This run uses the ASAP7 PDK with modified .lib files. The gates' delay, capacitance and power values were changed, so the results differ from those of the original ASAP7. The other PDK files (.lef, .gds, wire RC) are unchanged.

File: config.mk
export PLATFORM = asap7
export DESIGN_NAME = reg_file_cmd_ctrl_flat
export DESIGN_NICKNAME = d
export VERILOG_FILES = /design/src/rtl/reg_file_cmd_ctrl_pkg.sv /design/src/rtl/reg_file_cmd_ctrl_if.sv /design/src/rtl/reg_file_cmd_ctrl_frame_timeout.sv /design/src/rtl/reg_file_cmd_ctrl.sv /design/src/flat_wrapper.sv
export SDC_FILE = /design/constraint.sdc
export NUM_CORES = 1
export LEC_CHECK = 0
export ABC_AREA = 1
export BC_NLDM_LIB_FILES = /design/modified/asap7sc7p5t_AO_RVT_FF_nldm_211120.lib /design/modified/asap7sc7p5t_INVBUF_RVT_FF_nldm_220122.lib /design/modified/asap7sc7p5t_OA_RVT_FF_nldm_211120.lib /design/modified/asap7sc7p5t_SIMPLE_RVT_FF_nldm_211120.lib /design/modified/asap7sc7p5t_SEQ_RVT_FF_nldm_220123.lib
export BUFFER_PORTS_ARGS = -buffer_cell BUFx2_ASAP7_75t_R
export CORE_MARGIN = 2
export CORE_UTILIZATION = 49
export CORNER = BC
export CTS_CLUSTER_DIAMETER = 30
export CTS_CLUSTER_SIZE = 28
export DETAILED_ROUTE_END_ITERATION = 10
export PLACE_DENSITY = 0.89
export RECOVER_POWER = 25
export SLEW_MARGIN = 20
export SYNTH_ARGS = -nofsm -noshare
export SYNTH_HDL_FRONTEND = slang
export SYNTH_SLANG_ARGS = --single-unit
export TNS_END_PERCENT = 5
File: constraint.sdc
# times in ps, capacitances in fF
create_clock -name CLK -period 190 [get_ports CLK]
set_input_delay 0 -clock CLK [delete_from_list [all_inputs] [get_ports CLK]]
set_output_delay 0 -clock CLK [all_outputs]
set_load 1 [all_outputs]
File: src/rtl/reg_file_cmd_ctrl_pkg.sv
`default_nettype none
// +----------------------------------------------------------------------+
// | reg_file_ctrl_pkg : shared types/constants for the register-file     |
// | command sequencer.                            Revision: 1.0          |
// +----------------------------------------------------------------------+
package reg_file_ctrl_pkg;

  localparam int ADDR_W = 3;
  localparam int DATA_W = 16;
  localparam int TIMEOUT_CYCLES_DEFAULT = 1024;

  localparam logic [7:0] CMD_WR = 8'hAA;
  localparam logic [7:0] CMD_RD = 8'hBB;

  typedef enum logic [3:0] {
    S_IDLE    = 4'd0,
    S_WR_ADDR = 4'd1,
    S_WR_DLO  = 4'd2,
    S_WR_DHI  = 4'd3,
    S_WR_EXEC = 4'd4,
    S_RD_ADDR = 4'd5,
    S_RD_EXEC = 4'd6,
    S_RD_WAIT = 4'd7,
    S_TX_LO   = 4'd8,
    S_TX_HI   = 4'd9
  } state_t;

  // States in which a partially received frame is waiting for its next byte.
  function automatic logic is_frame_wait(state_t s);
    return (s == S_WR_ADDR) || (s == S_WR_DLO) || (s == S_WR_DHI) || (s == S_RD_ADDR);
  endfunction

endpackage
`default_nettype wire

File: src/rtl/reg_file_cmd_ctrl_if.sv
`default_nettype none
// +----------------------------------------------------------------------+
// | reg_file_cmd_ctrl_if : RX / TX / register-file port bundle.          |
// |                                               Revision: 1.0          |
// +----------------------------------------------------------------------+
interface reg_file_cmd_ctrl_if;
  import reg_file_ctrl_pkg::*;

  logic [7:0]        RX_Data;
  logic              RX_Valid;
  logic [DATA_W-1:0] RF_RdData;
  logic [ADDR_W-1:0] RF_Address;
  logic [DATA_W-1:0] RF_WrData;
  logic              RF_WrEn;
  logic              RF_RdEn;
  logic [7:0]        TX_Data;
  logic              TX_Valid;
  logic              TX_Ready;
  logic              Busy;
  logic              Frame_Err;

  modport master (
    input  RX_Data, RX_Valid, RF_RdData, TX_Ready,
    output RF_Address, RF_WrData, RF_WrEn, RF_RdEn, TX_Data, TX_Valid, Busy, Frame_Err
  );

  modport slave (
    output RX_Data, RX_Valid, RF_RdData, TX_Ready,
    input  RF_Address, RF_WrData, RF_WrEn, RF_RdEn, TX_Data, TX_Valid, Busy, Frame_Err
  );
endinterface
`default_nettype wire

File: src/rtl/reg_file_cmd_ctrl_frame_timeout.sv
`default_nettype none
// +----------------------------------------------------------------------+
// | frame_timeout : down-counter that flags CYCLES idle cycles.          |
// |                                               Revision: 1.0          |
// +----------------------------------------------------------------------+
module frame_timeout #(
  parameter int CYCLES = 1024
) (
  input  logic CLK,
  input  logic RST,
  input  logic clr,
  input  logic en,
  output logic expire
);
  localparam int CNT_W = $clog2(CYCLES + 1);
  localparam logic [CNT_W-1:0] LOAD = CNT_W'(CYCLES - 1);

  logic [CNT_W-1:0] cnt_q, cnt_d;

  always_comb begin
    cnt_d = cnt_q;
    if (clr)
      cnt_d = LOAD;
    else if (en && (cnt_q != '0))
      cnt_d = cnt_q - 1'b1;
  end

  always_ff @(posedge CLK or negedge RST) begin
    if (!RST) cnt_q <= LOAD;
    else      cnt_q <= cnt_d;
  end

  // A clear in the expiring cycle (a byte arrived) wins over the timeout.
  assign expire = en && !clr && (cnt_q == '0);
endmodule
`default_nettype wire

File: src/rtl/reg_file_cmd_ctrl.sv
`default_nettype none
// +----------------------------------------------------------------------+
// | reg_file_cmd_ctrl : parses RX byte frames into register-file         |
// | accesses and returns read data on TX. Option: REGFILE_CTRL_TIMEOUT_EN|
// |                                               Revision: 1.0          |
// +----------------------------------------------------------------------+
module reg_file_cmd_ctrl
  import reg_file_ctrl_pkg::*;
#(
  parameter int TIMEOUT_CYCLES = TIMEOUT_CYCLES_DEFAULT
) (
  input  logic CLK,
  input  logic RST,
  reg_file_cmd_ctrl_if.master bus
);
  state_t            state_q, state_d;
  logic [ADDR_W-1:0] addr_q, addr_d;
  logic [DATA_W-1:0] wdata_q, wdata_d;
  logic [DATA_W-1:0] hold_q, hold_d;
  logic              wr_en_q, wr_en_d;
  logic              rd_en_q, rd_en_d;
  logic              frame_err_q, frame_err_d;
  logic              w_timeout;
  logic              w_wait;

  assign w_wait = is_frame_wait(state_q);

`ifdef REGFILE_CTRL_TIMEOUT_EN
  frame_timeout #(.CYCLES(TIMEOUT_CYCLES)) u_frame_timeout (
    .CLK    (CLK),
    .RST    (RST),
    .clr    (!w_wait || bus.RX_Valid),
    .en     (w_wait),
    .expire (w_timeout)
  );
`else
  logic unused_timeout_cfg;
  assign unused_timeout_cfg = (TIMEOUT_CYCLES == 0);
  assign w_timeout          = 1'b0;
`endif

  always_comb begin
    state_d     = state_q;
    addr_d      = addr_q;
    wdata_d     = wdata_q;
    hold_d      = hold_q;
    wr_en_d     = 1'b0;
    rd_en_d     = 1'b0;
    frame_err_d = 1'b0;
    case (state_q)
      S_IDLE: if (bus.RX_Valid) begin
        if (bus.RX_Data == CMD_WR)      state_d = S_WR_ADDR;
        else if (bus.RX_Data == CMD_RD) state_d = S_RD_ADDR;
        else                            frame_err_d = 1'b1;
      end
      S_WR_ADDR, S_RD_ADDR: begin
        if (bus.RX_Valid) begin
          addr_d = bus.RX_Data[ADDR_W-1:0];
          if (bus.RX_Data[7:ADDR_W] != '0) begin
            frame_err_d = 1'b1;
            state_d     = S_IDLE;
          end else if (state_q == S_WR_ADDR) begin
            state_d = S_WR_DLO;
          end else begin
            rd_en_d = 1'b1;
            state_d = S_RD_EXEC;
          end
        end else if (w_timeout) begin
          frame_err_d = 1'b1;
          state_d     = S_IDLE;
        end
      end
      S_WR_DLO, S_WR_DHI: begin
        if (bus.RX_Valid) begin
          if (state_q == S_WR_DLO) begin
            wdata_d[7:0] = bus.RX_Data;
            state_d      = S_WR_DHI;
          end else begin
            wdata_d[15:8] = bus.RX_Data;
            wr_en_d       = 1'b1;
            state_d       = S_WR_EXEC;
          end
        end else if (w_timeout) begin
          frame_err_d = 1'b1;
          state_d     = S_IDLE;
        end
      end
      // Busy states: any incoming byte is discarded and flagged.
      S_WR_EXEC: begin
        frame_err_d = bus.RX_Valid;
        state_d     = S_IDLE;
      end
      S_RD_EXEC: begin
        frame_err_d = bus.RX_Valid;
        state_d     = S_RD_WAIT;
      end
      S_RD_WAIT: begin
        frame_err_d = bus.RX_Valid;
        hold_d      = bus.RF_RdData;
        state_d     = S_TX_LO;
      end
      S_TX_LO: begin
        frame_err_d = bus.RX_Valid;
        if (bus.TX_Ready) state_d = S_TX_HI;
      end
      S_TX_HI: begin
        frame_err_d = bus.RX_Valid;
        if (bus.TX_Ready) state_d = S_IDLE;
      end
      default: state_d = S_IDLE;
    endcase
  end

  always_ff @(posedge CLK or negedge RST) begin
    if (!RST) begin
      state_q     <= S_IDLE;
      addr_q      <= '0;
      wdata_q     <= '0;
      hold_q      <= '0;
      wr_en_q     <= 1'b0;
      rd_en_q     <= 1'b0;
      frame_err_q <= 1'b0;
    end else begin
      state_q     <= state_d;
      addr_q      <= addr_d;
      wdata_q     <= wdata_d;
      hold_q      <= hold_d;
      wr_en_q     <= wr_en_d;
      rd_en_q     <= rd_en_d;
      frame_err_q <= frame_err_d;
    end
  end

  assign bus.RF_Address = addr_q;
  assign bus.RF_WrData  = wdata_q;
  assign bus.RF_WrEn    = wr_en_q;
  assign bus.RF_RdEn    = rd_en_q;
  assign bus.Frame_Err  = frame_err_q;
  assign bus.Busy       = (state_q != S_IDLE);
  assign bus.TX_Valid   = (state_q == S_TX_LO) || (state_q == S_TX_HI);
  assign bus.TX_Data    = (state_q == S_TX_LO) ? hold_q[7:0]  :
                          (state_q == S_TX_HI) ? hold_q[15:8] : 8'h00;
endmodule
`default_nettype wire

File: src/flat_wrapper.sv
// flat-port wrapper written by rule: the top's interface ports become plain ports
module reg_file_cmd_ctrl_flat import reg_file_ctrl_pkg::*;
#(
  parameter int TIMEOUT_CYCLES = TIMEOUT_CYCLES_DEFAULT
)
  (CLK, RST, bus_RX_Data, bus_RX_Valid, bus_RF_RdData, bus_TX_Ready, bus_RF_Address, bus_RF_WrData, bus_RF_WrEn, bus_RF_RdEn, bus_TX_Data, bus_TX_Valid, bus_Busy, bus_Frame_Err);
  reg_file_cmd_ctrl_if bus_i ();
  input  logic CLK;
  input  logic RST;
  input wire logic [$bits(bus_i.RX_Data)-1:0] bus_RX_Data;
  input wire logic [$bits(bus_i.RX_Valid)-1:0] bus_RX_Valid;
  input wire logic [$bits(bus_i.RF_RdData)-1:0] bus_RF_RdData;
  input wire logic [$bits(bus_i.TX_Ready)-1:0] bus_TX_Ready;
  output wire logic [$bits(bus_i.RF_Address)-1:0] bus_RF_Address;
  output wire logic [$bits(bus_i.RF_WrData)-1:0] bus_RF_WrData;
  output wire logic [$bits(bus_i.RF_WrEn)-1:0] bus_RF_WrEn;
  output wire logic [$bits(bus_i.RF_RdEn)-1:0] bus_RF_RdEn;
  output wire logic [$bits(bus_i.TX_Data)-1:0] bus_TX_Data;
  output wire logic [$bits(bus_i.TX_Valid)-1:0] bus_TX_Valid;
  output wire logic [$bits(bus_i.Busy)-1:0] bus_Busy;
  output wire logic [$bits(bus_i.Frame_Err)-1:0] bus_Frame_Err;
  assign bus_i.RX_Data = bus_RX_Data;
  assign bus_i.RX_Valid = bus_RX_Valid;
  assign bus_i.RF_RdData = bus_RF_RdData;
  assign bus_i.TX_Ready = bus_TX_Ready;
  assign bus_RF_Address = bus_i.RF_Address;
  assign bus_RF_WrData = bus_i.RF_WrData;
  assign bus_RF_WrEn = bus_i.RF_WrEn;
  assign bus_RF_RdEn = bus_i.RF_RdEn;
  assign bus_TX_Data = bus_i.TX_Data;
  assign bus_TX_Valid = bus_i.TX_Valid;
  assign bus_Busy = bus_i.Busy;
  assign bus_Frame_Err = bus_i.Frame_Err;
  reg_file_cmd_ctrl #(.TIMEOUT_CYCLES(TIMEOUT_CYCLES)) u_core (.CLK(CLK), .RST(RST), .bus(bus_i));
endmodule
File: asap7_excerpts/config.mk
# Some lines of asap7/config.mk
# A value set with ?= is a default, which the design's own settings replace.
export DONT_USE_CELLS          = *x1p*_ASAP7* *xp*_ASAP7*
export DONT_USE_CELLS          += SDF* ICG*
export MIN_ROUTING_LAYER       ?= M2
export MIN_CLK_ROUTING_LAYER   ?= M4
export MAX_ROUTING_LAYER       ?= M7
File: asap7_excerpts/tech.lef
# Some lines of asap7/lef/asap7_tech_1x_201209.lef
LAYER M1
  TYPE ROUTING ;
  DIRECTION VERTICAL ;
  PITCH 0.036 ;
  WIDTH 0.018 ;
END M1
LAYER M2
  TYPE ROUTING ;
  DIRECTION HORIZONTAL ;
  WIDTH 0.018 ;
  PITCH 0.045 0.036 ;
END M2
LAYER M3
  TYPE ROUTING ;
  DIRECTION VERTICAL ;
  PITCH 0.036 ;
  WIDTH 0.018 ;
END M3
LAYER M4
  TYPE ROUTING ;
  DIRECTION HORIZONTAL ;
  PITCH 0.048 ;
  WIDTH 0.024 ;
END M4
LAYER M5
  TYPE ROUTING ;
  DIRECTION VERTICAL ;
  PITCH 0.048 ;
  WIDTH 0.024 ;
END M5
LAYER M6
  TYPE ROUTING ;
  DIRECTION HORIZONTAL ;
  PITCH 0.064 ;
  WIDTH 0.032 ;
END M6
LAYER M7
  TYPE ROUTING ;
  DIRECTION VERTICAL ;
  PITCH 0.064 ;
  WIDTH 0.032 ;
  TYPE ROUTING ;
  DIRECTION VERTICAL ;
END M7
# Some lines of asap7/lef/asap7sc7p5t_28_R_1x_220121a.lef
SITE asap7sc7p5t
  CLASS CORE ;
  SIZE 0.054 BY 0.270 ;
END asap7sc7p5t
File: asap7_excerpts/setRC.tcl
# Some lines of asap7/setRC.tcl
# kohm/um and fF/um, for estimates until the routed wires are extracted.
set_layer_rc -layer M2 -resistance 4.62311E-02 -capacitance 1.84542E-01
set_layer_rc -layer M3 -resistance 3.63251E-02 -capacitance 1.53955E-01
set_layer_rc -layer M4 -resistance 2.03083E-02 -capacitance 1.89434E-01
set_layer_rc -layer M5 -resistance 1.93005E-02 -capacitance 1.71593E-01
set_layer_rc -layer M6 -resistance 1.18619E-02 -capacitance 1.76146E-01
set_layer_rc -layer M7 -resistance 1.25311E-02 -capacitance 1.47030E-01
set_wire_rc -signal -resistance 3.23151E-02 -capacitance 1.73323E-01
set_wire_rc -clock -resistance 5.13971E-02 -capacitance 1.44549E-01
File: asap7_excerpts/modified/cells.lib
/* modified .lib: these are not the original PDK's values */
/* Excerpt of the modified library that the flow read. Cells: for some kinds of gate, the type with
   the most instances after synthesis (run 1). It also covers part of the worst setup path after
   synthesis (run 1). Some of that path's arcs have their delay table, with only the index points
   near the path's slews and loads. Where several tables fit an arc's edges, the slowest sets its
   delay; tables that set no delay on this path are left out. Further tables are examples, with
   their first few index points only. Units and nominal conditions, the same in each file, are given
   once. Everything else is left out. */
/* /design/modified/asap7sc7p5t_AO_RVT_FF_nldm_211120.lib (modified) */
library (asap7sc7p5t_AO_RVT_FF_nldm_211120) {
  delay_model : table_lookup;
  capacitive_load_unit (1,ff);
  leakage_power_unit : "1pW";
  time_unit : "1ps";
  voltage_unit : "1V";
  input_threshold_pct_fall : 50;
  input_threshold_pct_rise : 50;
  nom_voltage : 0.77;
  output_threshold_pct_fall : 50;
  output_threshold_pct_rise : 50;
  slew_lower_threshold_pct_fall : 10;
  slew_lower_threshold_pct_rise : 10;
  slew_upper_threshold_pct_fall : 90;
  slew_upper_threshold_pct_rise : 90;
  lu_table_template (delay_template_7x7_x1) {
    variable_1 : input_net_transition;
    variable_2 : total_output_net_capacitance;
  }
  power_lut_template (power_template_7x7_x1) {
    variable_1 : input_transition_time;
    variable_2 : total_output_net_capacitance;
  }
  cell (AO21x1_ASAP7_75t_R) {
    area : 0.08748;
    leakage_power () {
      value : 61.5113;
    }
    pin (Y) {
      direction : output;
      function : "(A1 * A2) + (B)";
      timing () {
        related_pin : "B";
        timing_sense : positive_unate;
        timing_type : combinational;
        when : "(!A1 * A2)";
        cell_fall (delay_template_7x7_x1) {
          index_1 ("10, 20");
          index_2 ("1.44, 2.88, 5.76, 11.52");
          values ( \
            "14.2626, 17.2119, 22.6163, 33.0731", \
            "15.9086, 18.8758, 24.2827, 34.7308" \
          );
        }
      }
      internal_power () {
        related_pin : "B";
        when : "(!A1 * !A2)";
        rise_power (power_template_7x7_x1) {
          index_1 ("5, 10, 20");
          index_2 ("0.72, 1.44");
          values ( \
            "0.105879, 0.11086", \
            "0.100795, 0.104893", \
            "0.097818, 0.101533" \
          );
        }
      }
    }
    pin (A1) {
      direction : input;
      capacitance : 0.74401;
      rise_capacitance : 0.74401;
      fall_capacitance : 0.733916;
    }
    pin (A2) {
      direction : input;
      capacitance : 0.761008;
      rise_capacitance : 0.761008;
      fall_capacitance : 0.760801;
    }
    pin (B) {
      direction : input;
      capacitance : 0.761356;
      rise_capacitance : 0.752182;
      fall_capacitance : 0.761356;
    }
  }
}
/* /design/modified/asap7sc7p5t_INVBUF_RVT_FF_nldm_220122.lib (modified) */
library (asap7sc7p5t_INVBUF_RVT_FF_nldm_211120) {
  lu_table_template (delay_template_7x7_x1) {
    variable_1 : input_net_transition;
    variable_2 : total_output_net_capacitance;
  }
  cell (BUFx2_ASAP7_75t_R) {
    area : 0.0729;
    leakage_power () {
      value : 53.9267;
    }
    pin (Y) {
      direction : output;
      function : "A";
      timing () {
        related_pin : "A";
        timing_sense : positive_unate;
        timing_type : combinational;
        cell_rise (delay_template_7x7_x1) {
          index_1 ("5, 10");
          index_2 ("1.44, 2.88");
          values ( \
            "15.7846, 18.6293", \
            "17.6812, 20.5187" \
          );
        }
      }
    }
    pin (A) {
      direction : input;
      capacitance : 0.767466;
      rise_capacitance : 0.767466;
      fall_capacitance : 0.767019;
    }
  }
  cell (INVx1_ASAP7_75t_R) {
    area : 0.04374;
    leakage_power () {
      value : 15.3296;
    }
    pin (Y) {
      direction : output;
      function : "!A";
    }
    pin (A) {
      direction : input;
      capacitance : 0.779436;
      rise_capacitance : 0.779393;
      fall_capacitance : 0.779436;
    }
  }
  cell (INVx4_ASAP7_75t_R) {
    area : 0.08748;
    pin (Y) {
      direction : output;
      function : "!A";
      timing () {
        related_pin : "A";
        timing_sense : negative_unate;
        timing_type : combinational;
        cell_rise (delay_template_7x7_x1) {
          index_1 ("40, 80");
          index_2 ("5.76, 11.52");
          values ( \
            "15.7931, 22.3185", \
            "21.273, 29.9332" \
          );
        }
      }
    }
    pin (A) {
      direction : input;
      capacitance : 2.95636;
      rise_capacitance : 2.95636;
      fall_capacitance : 2.95216;
    }
  }
}
/* /design/modified/asap7sc7p5t_OA_RVT_FF_nldm_211120.lib (modified) */
library (asap7sc7p5t_OA_RVT_FF_nldm_211120) {
  lu_table_template (delay_template_7x7_x1) {
    variable_1 : input_net_transition;
    variable_2 : total_output_net_capacitance;
  }
  cell (OAI21x1_ASAP7_75t_R) {
    area : 0.11664;
    leakage_power () {
      value : 40.2928;
    }
    pin (Y) {
      direction : output;
      function : "(!A1 * !A2) + (!B)";
      timing () {
        related_pin : "A1";
        timing_sense : negative_unate;
        timing_type : combinational;
        cell_rise (delay_template_7x7_x1) {
          index_1 ("5, 10, 20");
          index_2 ("0.72, 1.44, 2.88");
          values ( \
            "8.9202, 11.1618, 15.499", \
            "10.6815, 12.888, 17.2384", \
            "13.621, 16.3502, 21.0103" \
          );
        }
      }
    }
    pin (A1) {
      direction : input;
      capacitance : 1.37552;
      rise_capacitance : 1.37552;
      fall_capacitance : 1.35966;
    }
    pin (A2) {
      direction : input;
      capacitance : 1.1976;
      rise_capacitance : 1.19615;
      fall_capacitance : 1.1976;
    }
    pin (B) {
      direction : input;
      capacitance : 1.53057;
      rise_capacitance : 1.52988;
      fall_capacitance : 1.53057;
    }
  }
}
/* /design/modified/asap7sc7p5t_SIMPLE_RVT_FF_nldm_211120.lib (modified) */
library (asap7sc7p5t_SIMPLE_RVT_FF_nldm_250407) {
  lu_table_template (delay_template_7x7) {
    variable_1 : input_net_transition;
    variable_2 : total_output_net_capacitance;
  }
  power_lut_template (power_template_7x7) {
    variable_1 : input_transition_time;
    variable_2 : total_output_net_capacitance;
  }
  cell (AND3x1_ASAP7_75t_R) {
    area : 0.08748;
    cell_leakage_power : 27.0826;
    leakage_power () {
      value : 27.0826;
    }
    pin (Y) {
      direction : output;
      function : "(A * B * C)";
      timing () {
        related_pin : "A";
        timing_sense : positive_unate;
        timing_type : combinational;
        cell_rise (delay_template_7x7) {
          index_1 ("5, 10");
          index_2 ("0.72, 1.44");
          values ( \
            "16.0344, 18.6404", \
            "17.3127, 19.9042" \
          );
        }
      }
    }
    pin (A) {
      direction : input;
      capacitance : 0.58799;
      rise_capacitance : 0.58718;
      fall_capacitance : 0.58799;
    }
    pin (B) {
      direction : input;
      capacitance : 0.551202;
      rise_capacitance : 0.551202;
      fall_capacitance : 0.541148;
    }
    pin (C) {
      direction : input;
      capacitance : 0.580875;
      rise_capacitance : 0.580875;
      fall_capacitance : 0.57013;
    }
  }
  cell (NAND2x1_ASAP7_75t_R) {
    area : 0.08748;
    cell_leakage_power : 36.5114;
    leakage_power () {
      value : 36.5114;
    }
    pin (Y) {
      direction : output;
      function : "(!A) + (!B)";
      timing () {
        related_pin : "B";
        timing_sense : negative_unate;
        timing_type : combinational;
        cell_rise (delay_template_7x7) {
          index_1 ("10, 20, 40");
          index_2 ("1.44, 2.88, 5.76, 11.52");
          values ( \
            "11.7013, 16.3904, 25.5228, 43.4894", \
            "15.1512, 20.3725, 29.5217, 47.5534", \
            "20.0482, 26.9027, 37.6261, 55.7584" \
          );
        }
      }
    }
    pin (A) {
      direction : input;
      capacitance : 1.02503;
      rise_capacitance : 1.02503;
      fall_capacitance : 0.993044;
    }
    pin (B) {
      direction : input;
      capacitance : 1.02652;
      rise_capacitance : 1.02499;
      fall_capacitance : 1.02652;
    }
  }
  cell (NOR2x1_ASAP7_75t_R) {
    area : 0.08748;
    cell_leakage_power : 24.7714;
    leakage_power () {
      value : 24.7714;
    }
    pin (Y) {
      direction : output;
      function : "(!A * !B)";
      timing () {
        related_pin : "B";
        timing_sense : negative_unate;
        timing_type : combinational;
        cell_fall (delay_template_7x7) {
          index_1 ("10, 20, 40");
          index_2 ("1.44, 2.88, 5.76, 11.52");
          values ( \
            "6.98569, 9.68598, 14.9225, 25.2422", \
            "8.79841, 12.0199, 17.3337, 27.6905", \
            "11.178, 15.4057, 21.9867, 32.6328" \
          );
        }
      }
      internal_power () {
        related_pin : "B";
        rise_power (power_template_7x7) {
          index_1 ("5, 10, 20");
          index_2 ("0.72, 1.44");
          values ( \
            "0.629399, 0.643945", \
            "0.613227, 0.62529", \
            "0.61037, 0.61649" \
          );
        }
      }
    }
    pin (A) {
      direction : input;
      capacitance : 1.12212;
      rise_capacitance : 1.08433;
      fall_capacitance : 1.12212;
    }
    pin (B) {
      direction : input;
      capacitance : 1.13732;
      rise_capacitance : 1.13732;
      fall_capacitance : 1.1353;
    }
  }
  cell (TIEHIx1_ASAP7_75t_R) {
    area : 0.04374;
    cell_leakage_power : 0.588095;
    leakage_power () {
      value : 0.588095;
    }
    pin (H) {
      direction : output;
      function : "1";
    }
  }
}
/* /design/modified/asap7sc7p5t_SEQ_RVT_FF_nldm_220123.lib (modified) */
library (asap7sc7p5t_SEQ_RVT_FF_nldm_220123) {
  lu_table_template (delay_template_7x7) {
    variable_1 : input_net_transition;
    variable_2 : total_output_net_capacitance;
  }
  power_lut_template (passive_power_template_7x1) {
    variable_1 : input_transition_time;
  }
  cell (DFFASRHQNx1_ASAP7_75t_R) {
    area : 0.37908;
    leakage_power () {
      value : 129.656;
    }
    pin (QN) {
      direction : output;
      function : "IQN";
      timing () {
        related_pin : "CLK";
        timing_sense : non_unate;
        timing_type : rising_edge;
        cell_fall (delay_template_7x7) {
          index_1 ("5, 10, 20");
          index_2 ("5.76, 11.52");
          values ( \
            "74.9986, 95.6612", \
            "77.0401, 97.7019", \
            "80.7709, 101.429" \
          );
        }
      }
    }
    pin (CLK) {
      direction : input;
      capacitance : 0.432711;
      rise_capacitance : 0.432711;
      fall_capacitance : 0.432544;
      internal_power () {
        when : "(!D * !RESETN * !SETN * !QN)";
        rise_power (passive_power_template_7x1) {
          index_1 ("5, 10");
          values ( \
            "0.26091, 0.257135" \
          );
        }
      }
    }
    pin (D) {
      direction : input;
      capacitance : 0.536149;
      rise_capacitance : 0.536149;
      fall_capacitance : 0.533639;
    }
    pin (RESETN) {
      direction : input;
      capacitance : 0.690502;
      rise_capacitance : 0.690502;
      fall_capacitance : 0.688261;
    }
    pin (SETN) {
      direction : input;
      capacitance : 1.00144;
      rise_capacitance : 0.999415;
      fall_capacitance : 1.00144;
    }
    ff (IQN,IQNN) {
      clear : "!SETN";
      clocked_on : "CLK";
      next_state : "!D";
      preset : "!RESETN";
    }
  }
}
Results with the modified .lib:
The excerpt's cells in the synthesized netlist (run 1) --
Cells by type:
- INVx1 | number 56, area of all instances 2.449 sq um
- DFFASRHQNx1 | number 42, area of all instances 15.921 sq um
- NOR2x1 | number 42, area of all instances 3.674 sq um
- AO21x1 | number 41, area of all instances 3.587 sq um
- AND3x1 | number 18, area of all instances 1.575 sq um
- NAND2x1 | number 11, area of all instances 0.962 sq um
- BUFx2 | number 3, area of all instances 0.219 sq um
- OAI21x1 | number 2, area of all instances 0.233 sq um
- INVx4 | number 1, area of all instances 0.087 sq um
- TIEHIx1 | number 1, area of all instances 0.044 sq um
- types not in the excerpt (14) | number 35, area of all instances 4.534 sq um
- all cells | number 252, area of all instances 33.286 sq um

Slew, load and delay along the worst setup path after synthesis (run 1) --
Ideal clock, no wire load.
Launch: kind reg2reg, clock arrival at the launching flip-flop 0.0 ps
Arcs:
- DFFASRHQNx1 | arc CLK -> QN, edges rise -> fall, input transition 0.0 ps, fanout 4, load 7.37 fF, cell delay 78.7 ps
- INVx4 | arc A -> Y, edges fall -> rise, input transition 63.6 ps, fanout 4, load 6.09 fF, cell delay 19.5 ps
- NOR2x1 | arc B -> Y, edges rise -> fall, input transition 24.0 ps, fanout 3, load 2.04 fF, cell delay 10.7 ps
- NAND2x1 | arc B -> Y, edges fall -> rise, input transition 19.7 ps, fanout 3, load 3.45 fF, cell delay 22.1 ps
- NOR2x1 | arc B -> Y, edges rise -> fall, input transition 38.5 ps, fanout 3, load 3.01 fF, cell delay 15.5 ps
- AO21x1 | arc B -> Y, edges fall -> fall, input transition 18.3 ps, fanout 2, load 3.61 fF, cell delay 20.0 ps
- NOR2x2 | arc A -> Y, edges fall -> rise, input transition 16.5 ps, fanout 5, load 5.23 fF, cell delay 11.2 ps
- NOR2x1 | arc B -> Y, edges rise -> fall, input transition 16.1 ps, fanout 1, load 1.49 fF, cell delay 8.2 ps
- AOI21x1 | arc B -> Y, edges fall -> rise, input transition 12.0 ps, fanout 1, load 0.54 fF, cell delay 7.0 ps
End of the path: arrival 192.8 ps, data required time 170.3 ps, slack -22.5 ps

Results with the modified .lib:
==> results of run 1 <==
[final timing paths]
kind,end,depth (start not counted),slack [ps]
worst max-delay path,bus_TX_Data[4],7,-44
worst min-delay path,u_core.bus.RF_WrData[4],4,5
worst max register to register,u_core.hold_q[2],5,-14
worst min register to register,u_core.hold_q[5],2,58
max in group asynchronous,u_core.bus.RF_WrData[14],4,144
min in group asynchronous,u_core.state_q[3],4,10
[area by class of cell]
cell class | count | share of cell area
clock buffers | 7 | 0.01448
inverters | 60 | 0.05613
multi-input cells | 141 | 0.2863
flip-flops and latches | 42 | 0.3226
well taps | 58 | 0.03427
tie cells | 42 | 0.03722
repair buffers | 160 | 0.2490
[cells by family (layout without fill, tap and decap cells)]
group,Yosys count,after routing,synth area share
flops,42,42,0.4783
compound gates,58,58,0.1739
other cells,1,42,0.001314
buf+inv,68,227,0.1104
simple gates,83,83,0.2361
[metrics by stage]
step / hold slack (ps) / TNS [ps] / worst slack [ps] / cell area (um^2) / cells
global placement: 17.19 / -28.43 / -7.135 / 41.87 / 420
global route: 4.226 / -794.3 / -48.49 / 49.35 / 510
CTS: 0.7107 / -415.5 / -38.50 / 49.31 / 510
detailed placement: 17.14 / -95.76 / -12.51 / 41.87 / 420
floorplan: -22.48 / -441.8 / -18.87 / 35.25 / 293
finish: 4.699 / -687.4 / -43.62 / 49.35 / 510
[synthesized netlist by cell type (all sizes together)]
cell type / n
AND3: 18
NAND3: 1
OAI21: 2
NOR3: 2
AOI21: 6
NAND2: 14
TIEHI: 1
DFFASRHQN: 42
NOR2: 45
BUF: 8
AOI22: 8
INV: 60
AND2: 2
AND4: 1
AO21: 42
[flip-flops by register name (all words and copies together) (netlist names)]
signal                 cells
u_core.bus.RF_WrData      16
u_core.bus.RF_WrEn         1
u_core.bus.RF_Address      3
u_core.bus.Frame_Err       1
u_core.bus.RF_RdEn         1
u_core.hold_q             16
u_core.state_q             4
[metal layers]
layer	routed length, um	vias up	share of wire	GRT usage
M4	119	55	0.12	0.01593
M7	0	-	0	0
M1	-	1132	-	-
M3	505	307	0.51	0.1724
M2	295	1627	0.30	0.1663
M5	67	0	0.068	0.03898
M6	0	0	0	0
[report_power, final]
part | switching (mW) | internal [mW]
logic | 0.567 | 0.484
clock network | 0.101 | 0.0952
registers | 0.110 | 0.429
[critical path: cells and delay by family (launching register included)]
kind / cells / cell delay, ps
AND/OR/NAND/NOR: 2 / 29
AO/OA/AOI/OAI: 1 / 9
flip-flops: 1 / 71
buffers and inverters: 4 / 70
[repair_timing]
item / in CTS / in global routing
endpoints found under the hold margin: 84 / 0
setup buffers: 4 / 0
gates resized for setup: 18 / 3
gates cloned: 0 / 0
setup endpoints to repair: 45 / 49
hold buffers: 79 / 0
pin swaps: 32 / 16
==> flow_summary_export.csv, run 1 <==
group,metric,value,unit
outcome,status,"finished, violations left",
outcome,violations,"negative setup slack",
worst_setup_path,path_common_cell,"BUFx3",
cts,clk_pin_slew_worst_paths,32,ps
job,maxCapViolCount,0,
synthesis,ys_top_cells_by_area,"DFFASRHQNx1 48%, NOR2x1 11%, AO21x1 11%, INVx1 7.4%, AND3x1 4.7%",
synthesis,synth_top_area_frac,0.4783,
worst_setup_path,cp-start-kind,"flop",
global_routing,grt_pass1_vias,2969,
hold_path,min_path_type,"input port to flop",
layout,multi_input_comb_area,14.13,um^2
place,dp_hpwl,568.8,um
synthesis,yosysTopAreaCell,"DFFASRHQNx1",
worst_setup_path,worstSetupStartpoint,"u_core.state_q[0]",
layout,final_cell_mix,"134 x BUFx2, 53 x INVx1, 42 x DFFASRHQNx1, 42 x TIEHIx1, 40 x AO21x1",
cts,htree_num_levels,2,
floorplan,fp.dieW,12.24,um
synthesis,netlist_instances,252,
layout,fin_nets,480,
synthesis,netlist_area,33.29,um^2
floorplan,ios,60,
place,io_buffers,59,
hold_path,hold_path.startpoint,"bus_RX_Valid",
worst_setup_path,path_cells,"BUFx3, NOR2x2, BUFx6f, AND2x4, AOI22x1, INVx1, BUFx3",
layout,syn_to_final_growth,48.27,%
place,place_congestion,0.5545,
sta,rsz0062_at_grt,"yes",
sta,skew,4.477,ps
power,power.total,1.786,mW
power,vdd_drop_max,9.450,mV
sta,setup_viol,46,
route,vias_per_cell,6.120,
cts,cts_made_buffers,5,
layout,n_antenna_cell,0,
route,drt-total-wl,988,um
layout,fillerInstances,251,
sta,tightest_slew,149.2,ps
route,wl_per_cell,1.937,um
floorplan,core-area,63.85,um^2
global_routing,grt_pass1_wl,1559,um
sta,finalHoldViolations,0,
cts,cts_tree,"built",
worst_setup_path,end_kind,"output port",
worst_setup_path,critPathMaxFanout,8,
global_routing,overflow,0,
power,leakagePower,15.67,nW
sta,slew_headroom,0.5336,
global_routing,gr-usage-all-layers,0.08123,
worst_setup_path,crit_arrival,234,ps
worst_setup_path,cpPeakStageDelay,71,ps
floorplan,initial_core_util,0.5213,
layout,regArea,15.92,um^2
synthesis,yosys_warnings,1,
worst_setup_path,r2r-start,"u_core.state_q[3]",
global_routing,grt_max_degree,43,
synthesis,yosysSeqAreaShare,0.4783,
cts,cts-root-buf,"BUFx2",
sta,max_freq,4281,MHz
synthesis,avgSynthCellArea,0.1321,um^2
cts,clock_latency,52,ps
route,drtIter0Drc,137,
synthesis,ys_ff_latch,42,
layout,final_util,0.7730,
layout,final_common_cell,"BUFx2",
sta,worst_slack,-43.62,ps
worst_setup_path,crit_required,190,ps
sta,slew_viol_final,0,
synthesis,yosysUniqueCellTypes,24,
sta,period_share,1.230,
worst_setup_path,crit_slowest_cell,"DFFASRHQNx1",
route,via_count,3121,
route,drcViolationCount,0,
cts,cts_sinks,42,
sta,min_period,233.6,ps
route,antenna_left,0,
route,firstDrtPassIters,4,
worst_setup_path,critPathKind,"flop to output port",
power,power.density,36180,mW/mm^2
floorplan,dieHeight,12.24,um
layout,layout-drive-gt1-share,0.4226,
floorplan,dieArea,149.9,um^2
floorplan,rows,29,
cts,clockBufferDepth,2,
No activity file was read; power rests on OpenSTA's default activity.
==> run 2: changes to the inputs <==
--- a/config.mk
+++ b/config.mk
@@ -11,6 +11,7 @@
 export CORE_MARGIN = 2
 export CORE_UTILIZATION = 49
 export CORNER = BC
+export CTS_BUF_LIST = BUFx16f_ASAP7_75t_R
 export CTS_CLUSTER_DIAMETER = 30
 export CTS_CLUSTER_SIZE = 28
 export DETAILED_ROUTE_END_ITERATION = 10
Results with the modified .lib:
==> run 2 against run 1 <==
Against the previous run: clock power increased by 110%; highest routed layer unchanged; clock skew decreased by 0.49 ps; critical path depth unchanged; wire length decreased by 8.8%; final area decreased by 1.8%; critical endpoint is now bus_TX_Data[2]; the run still ends with negative setup slack unresolved; combinational power about the same; count of clock-buffer cells in the layout decreased by 2; register-to-register slack about the same; sequential power about the same; non-clock buffer count decreased by 25; via count decreased by 6.4%.
==> flow_summary_export.csv, run 2 (synthesis gave the netlist of run 1 again) <==
group,metric,value,unit
global_routing,grt_pass1_vias,2744,
place,dp_worst_setup_slack,-12.51,ps
cts,clockBufferDepth,2,
place,place_congestion,0.5545,
layout,final_util,0.7591,
hold_path,min_path_type,"input port to flop",
layout,final_cell_mix,"105 x BUFx2, 55 x INVx1, 42 x DFFASRHQNx1, 42 x TIEHIx1, 40 x AO21x1",
layout,fin_nets,455,
layout,syn_to_final_growth,45.60,%
layout,stdcell_count,485,
worst_setup_path,end_kind,"output port",
sta,rsz0062_at_grt,"yes",
floorplan,dieArea,149.9,um^2
place,place_inst,420,
route,drcViolationCount,0,
cts,cts_tree,"built",
route,vias_per_cell,6.021,
worst_setup_path,critPathMaxFanout,8,
global_routing,grt_pass1_wl,1421,um
layout,layout-drive-gt1-share,0.3841,
outcome,status,"finished, violations left",
cts,cts_made_buffers,5,
sta,slew_viol_final,0,
route,firstDrtPassIters,3,
power,leakagePower,15.62,nW
sta,hold_slack,4.226,ps
floorplan,rows,29,
sta,tightest_slew,108.8,ps
layout,fin_area,48.46,um^2
worst_setup_path,critPathKind,"flop to output port",
power,power.total,1.975,mW
layout,regArea,15.92,um^2
sta,worst_slack,-26.93,ps
job,maxCapViolCount,0,
sta,finalHoldViolations,0,
sta,period_share,1.142,
global_routing,overflow,0,
place,io_buffers,59,
sta,max_freq,4610,MHz
global_routing,grt_max_degree,32,
global_routing,gr-usage-all-layers,0.07344,
sta,setup_viol,42,
route,wl_per_cell,1.858,um
worst_setup_path,crit_arrival,217,ps
layout,fillerInstances,254,
place,dpl_cell_area,41.87,um^2
cts,cts-root-buf,"BUFx16f",
sta,min_period,216.9,ps
worst_setup_path,crit_required,190,ps
cts,clock_latency,42,ps
cts,cts_sinks,42,
route,antenna_left,0,
floorplan,initial_core_util,0.5213,
power,vdd_drop_max,10.63,mV
floorplan,fp.dieW,12.24,um
worst_setup_path,cp-start-kind,"flop",
floorplan,core-area,63.85,um^2
cts,clk_pin_slew_worst_paths,11,ps
outcome,violations,"negative setup slack",
layout,n_antenna_cell,0,
floorplan,ios,60,
sta,setup_tns,-501.6,ps
layout,multi_input_comb_area,14.13,um^2
layout,final_common_cell,"BUFx2",
route,drt-total-wl,901,um
route,via_count,2920,
power,power.density,40760,mW/mm^2
floorplan,dieHeight,12.24,um
sta,skew,3.987,ps
cts,htree_num_levels,2,
route,drtIter0Drc,65,
place,dp_hpwl,568.8,um
sta,slew_headroom,0.6601,
[run 2: changes by cell type in the layout (fill, tap and decap cells not counted), sizes merged]
cell	delta
INV	+2
BUF	-27
[run 2: worst max-delay path, cell delays in order (launching register included)]
cell and delay (ps):
DFFASRHQNx1 64, BUFx3 28, NOR2x2 8, BUFx6f 16, AND2x4 21, AOI22x1 8
INVx1 9, BUFx3 16
[run 2: area by class of cell]
cell class	count	area share
Sequential cell	42	0.3285
Multi-Input combinational cell	141	0.2915
Timing Repair Buffer	135	0.2151
Inverter	60	0.05656
Tie cell	42	0.03791
Tap cell	58	0.03490
Clock buffer	5	0.03309
Clock inverter	2	0.002407
[run 2: final timing paths]
check	startpoint	to	slack [ps]	cells after the start
worst min register to register	u_core.hold_q[5]	u_core.hold_q[5]	57	2
max in group asynchronous	RST	u_core.state_q[2]	106	5
worst max-delay path	u_core.state_q[0]	bus_TX_Data[2]	-27	7
worst max register to register	u_core.state_q[3]	u_core.hold_q[13]	-15	6
worst min-delay path	bus_TX_Ready	u_core.state_q[3]	4	5
min in group asynchronous	RST	u_core.bus.RF_RdEn	4	4
[run 2: layer usage]
layer / track usage / routed length (um) / share of wire / up-vias
M4: 0.01514 / 96 / 0.11 / 50
M3: 0.1576 / 462 / 0.51 / 271
M7: 0 / 0 / 0 / -
M6: 0 / 0 / 0 / 0
M2: 0.1548 / 291 / 0.32 / 1517
M1: - / - / - / 1082
M5: 0.02698 / 50 / 0.055 / 0
[run 2: what timing repair did]
action,4_1_cts,5_1_grt
endpoints found under the hold margin,83,0
hold buffers,54,0
gates resized for setup,16,2
endpoints found under the setup margin,36,51
setup buffers,4,0
pin swaps,28,15
[run 2: power breakdown]
part / internal (mW) / switching [mW] / leakage, nW / total, mW
clock: 0.277 / 0.133 / 1.04 / 0.410
combinational: 0.469 / 0.556 / 11.3 / 1.03
sequential: 0.433 / 0.107 / 3.26 / 0.540
==> run 3: changes to the inputs <==
--- a/config.mk
+++ b/config.mk
@@ -5,7 +5,6 @@
 export SDC_FILE = /design/constraint.sdc
 export NUM_CORES = 1
 export LEC_CHECK = 0
-export ABC_AREA = 1
 export BC_NLDM_LIB_FILES = /design/modified/asap7sc7p5t_AO_RVT_FF_nldm_211120.lib /design/modified/asap7sc7p5t_INVBUF_RVT_FF_nldm_220122.lib /design/modified/asap7sc7p5t_OA_RVT_FF_nldm_211120.lib /design/modified/asap7sc7p5t_SIMPLE_RVT_FF_nldm_211120.lib /design/modified/asap7sc7p5t_SEQ_RVT_FF_nldm_220123.lib
 export BUFFER_PORTS_ARGS = -buffer_cell BUFx2_ASAP7_75t_R
 export CORE_MARGIN = 2
@@ -15,7 +14,7 @@
 export CTS_CLUSTER_DIAMETER = 30
 export CTS_CLUSTER_SIZE = 28
 export DETAILED_ROUTE_END_ITERATION = 10
-export PLACE_DENSITY = 0.89
+export PLACE_DENSITY = 0.9
 export RECOVER_POWER = 25
 export SLEW_MARGIN = 20
 export SYNTH_ARGS = -nofsm -noshare
Results with the modified .lib:
==> run 3 against run 2 <==
Against the previous run: the flow still finishes with violations (negative setup slack); synthesized cell count is 17% lower; flip-flop and latch count stayed put; sequential share of layout area is 1.7 points higher; via count is 7.3% lower; non-clock buffer count is 2 higher; critical path depth is 2 lower; sequential power is 1% lower; clock power is 1% higher; cell count is 9.3% lower; power is 4.9% lower; register-to-register slack worse by 14 ps; die area is 4.6% lower; largest power group unchanged.
==> flow_summary_export.csv, run 3 <==
group,metric,value,unit
sta,setup_viol,44,
synthesis,synth.top_cells.by_count,"42 x DFFASRHQNx1, 30 x INVx1, 22 x AO21x1, 22 x OA21x2, 18 x NAND2x1",
worst_setup_path,end_kind,"output port",
worst_setup_path,crit_slowest_cell,"DFFASRHQNx1",
synthesis,synthXorXnorAreaFrac,0.01034,
worst_setup_path,path_cells,"INVx3, BUFx6f, OR3x4, OAI22x1, BUFx3",
power,power.density,40700,mW/mm^2
route,vias_per_cell,6.155,
worst_setup_path,cp-start-kind,"flop",
sta,finalHoldViolations,0,
route,drt-total-wl,832,um
outcome,violations,"negative setup slack",
floorplan,fp.dieW,11.96,um
cts,clockBufferDepth,2,
synthesis,ys_top_cells_by_area,"DFFASRHQNx1 51%, OA21x2 7.2%, AO21x1 6.2%, NAND2x1 5.1%, INVx1 4.2%",
synthesis,synth_compound_area_frac,0.1889,
power,p_switching,663.5,uW
synthesis,yosysSeqAreaShare,0.5132,
layout,final_common_cell,"BUFx2",
place,place_congestion,0.5461,
layout,stdcell_count,440,
layout,final_cell_mix,"102 x BUFx2, 42 x DFFASRHQNx1, 42 x TIEHIx1",
sta,rsz0062_at_grt,"yes",
synthesis,ys_ff_latch,42,
place,io_buffers,59,
power,p_int,1.214,mW
sta,slew_headroom,0.5294,
route,wirelength_m2,247,um
sta,min_period,219.3,ps
sta,max_freq,4561,MHz
synthesis,netlist_instances,210,
cts,cts-root-buf,"BUFx16f",
worst_setup_path,cpPeakStageDelay,67,ps
synthesis,synth_top_area_frac,0.5132,
synthesis,yosysUniqueCellTypes,33,
power,leakagePower,14.93,nW
place,place_inst,372,
outcome,status,"finished, violations left",
synthesis,avgSynthCellArea,0.1477,um^2
cts,cts_made_buffers,5,
power,seqPwrFrac,0.284,
layout,fin_nets,411,
place,dp_hpwl,521.2,um
floorplan,rows,28,
global_routing,gr-usage-all-layers,0.07193,
layout,fillerInstances,236,
route,drcViolationCount,0,
synthesis,synth_comb_area_leader,"simple AND/OR/NAND/NOR gates",
cts,cts_tree,"built",
power,p_clk_frac,0.221,
power,vdd_drop_max,11.28,mV
layout,syn_to_final_growth,48.69,%
global_routing,grt_pass1_wl,1300,um
worst_setup_path,cpLargestDelayFamily,"flip-flops",
power,power_frac_comb,0.495,
synthesis,netlist_area,31.03,um^2
floorplan,initial_core_util,0.5205,
sta,skew,3.184,ps
sta,setup_tns,-928.9,ps
sta,tightest_slew,150.6,ps
layout,n_antenna_cell,0,
cts,clk_pin_slew_worst_paths,11,ps
floorplan,ios,60,
route,firstDrtPassIters,2,
worst_setup_path,crit_arrival,219,ps
synthesis,yosysTopAreaCell,"DFFASRHQNx1",
worst_setup_path,crit_required,190,ps
sta,worst_slack,-29.25,ps
synthesis,synth-adder-area-share,0,
sta,period_share,1.154,
cts,htree_num_levels,2,
route,antenna_left,0,
synthesis,synthArstFlopShare,1.000,
synthesis,synth-simple-area-share,0.1997,
layout,layout-drive-gt1-share,0.5078,
sta,slew_viol_final,0,
global_routing,grt_max_degree,43,
cts,cts_sinks,42,
route,via_count,2708,
global_routing,grt_pass1_vias,2553,
power,switching_share,0.3534,
route,wl_per_cell,1.891,um
synthesis,synthMostInstantiatedCell,"DFFASRHQNx1",
route,dr_wl_m3,416,um
worst_setup_path,critPathKind,"flop to output port",
hold_path,min_path_type,"input port to flop",
global_routing,overflow,0,
synthesis,yosys_warnings,1,
floorplan,dieArea,143.0,um^2
cts,clock_latency,42,ps
job,maxCapViolCount,0,
worst_setup_path,critPathMaxFanout,8,
route,drtIter0Drc,56,
worst_setup_path,crit_buf_inv,3,
floorplan,dieHeight,11.96,um
route,dr_wl_m4,105,um
synthesis,synthFlopType,"DFFASRHQNx1",
floorplan,core-area,59.60,um^2
==> run 3: cell types whose count changed after synthesis, moves of 13 or more <==
cell	previous run	this run
NOR2x1	42	15
AND3x1	18	5
AO21x1	41	22
OA21x2	0	22
INVx1	56	30
==> run 3: cell type report <==
type | instances | area (um^2) | area share
sequential | 42 | 15.92 | 0.3451
clock buffer | 5 | 1.604 | 0.03477
multi-input combinational | 123 | 12.39 | 0.2686
tie | 42 | 1.837 | 0.03982
inverter | 32 | 1.502 | 0.03255
tap | 56 | 1.633 | 0.03540
clock inverter | 3 | 0.1604 | 0.003477
timing repair buffer | 137 | 11.08 | 0.2402
==> run 3: worst paths after layout <==
kind	from	end	slack, ps	cells after the start
min	bus_RX_Data[6]	u_core.bus.RF_WrData[6]	1	4
max reg2reg	u_core.state_q[2]	u_core.hold_q[6]	-29	6
max in group asynchronous	RST	u_core.bus.RF_WrData[10]	149	3
max	u_core.state_q[0]	bus_TX_Data[2]	-29	5
min reg2reg	u_core.bus.RF_WrData[14]	u_core.bus.RF_WrData[14]	57	2
min in group asynchronous	RST	u_core.hold_q[10]	6	3
==> run 3: worst register-to-register path, stage delays in order (launching register included) <==
cell         delay, ps
DFFASRHQNx1         58
BUFx6f              24
BUFx6f              20
OR3x2               29
BUFx6f              26
NAND2x1             22
OA21x2              21
==> run 3: power groups by stage <==
stage               registers [mW]  clock network (mW)  logic (mW)
CTS                          0.528               0.413       0.914
finish                       0.533               0.414       0.930
floorplan                    0.527                   0       0.567
global route                 0.541               0.425       0.965
global placement             0.530                   0       0.793
detailed placement           0.532                   0       0.804
==> run 3: cells by family (layout without fill, tap and decap cells) <==
| kind of cell | count (synthesis) | count (layout) |
|---|---|---|
| buffers and inverters | 44 | 177 |
| flip-flops | 42 | 42 |
| other | 1 | 42 |
| AO/OA/AOI/OAI | 56 | 56 |
| XOR/XNOR | 2 | 2 |
| AND/OR/NAND/NOR | 65 | 65 |
==> run 3: layer usage <==
metal	GRT usage	part of all wire	vias up
M7	0	0	-
M6	0	0	0
M5	0.03287	0.075	0
M4	0.02171	0.13	57
M3	0.1498	0.50	238
M2	0.1463	0.30	1434
M1	-	-	979
==> run 3: per-stage QoR <==
stage / worst slack, ps / utilization / total power, mW / hold slack (ps) / area (um^2)
floorplan: -27.22 / - / 1.093 / -22.48 / 32.82
global placement: -7.282 / 0.6597 / 1.322 / 14.83 / 39.32
detailed placement: -8.998 / 0.6597 / 1.337 / 14.93 / 39.32
CTS: -24.91 / 0.7728 / 1.856 / 0.5806 / 46.06
global route: -32.55 / 0.7740 / 1.930 / 1.654 / 46.13
finish: -29.25 / 0.7740 / 1.878 / 1.120 / 46.13
==> run 3: repair_timing <==
action / CTS / global route
endpoints found under the hold margin: 82 / 0
setup buffers: 8 / 0
pin swaps: 21 / 4
setup endpoints to repair: 41 / 45
resized for setup: 17 / 3
hold buffers: 52 / 0
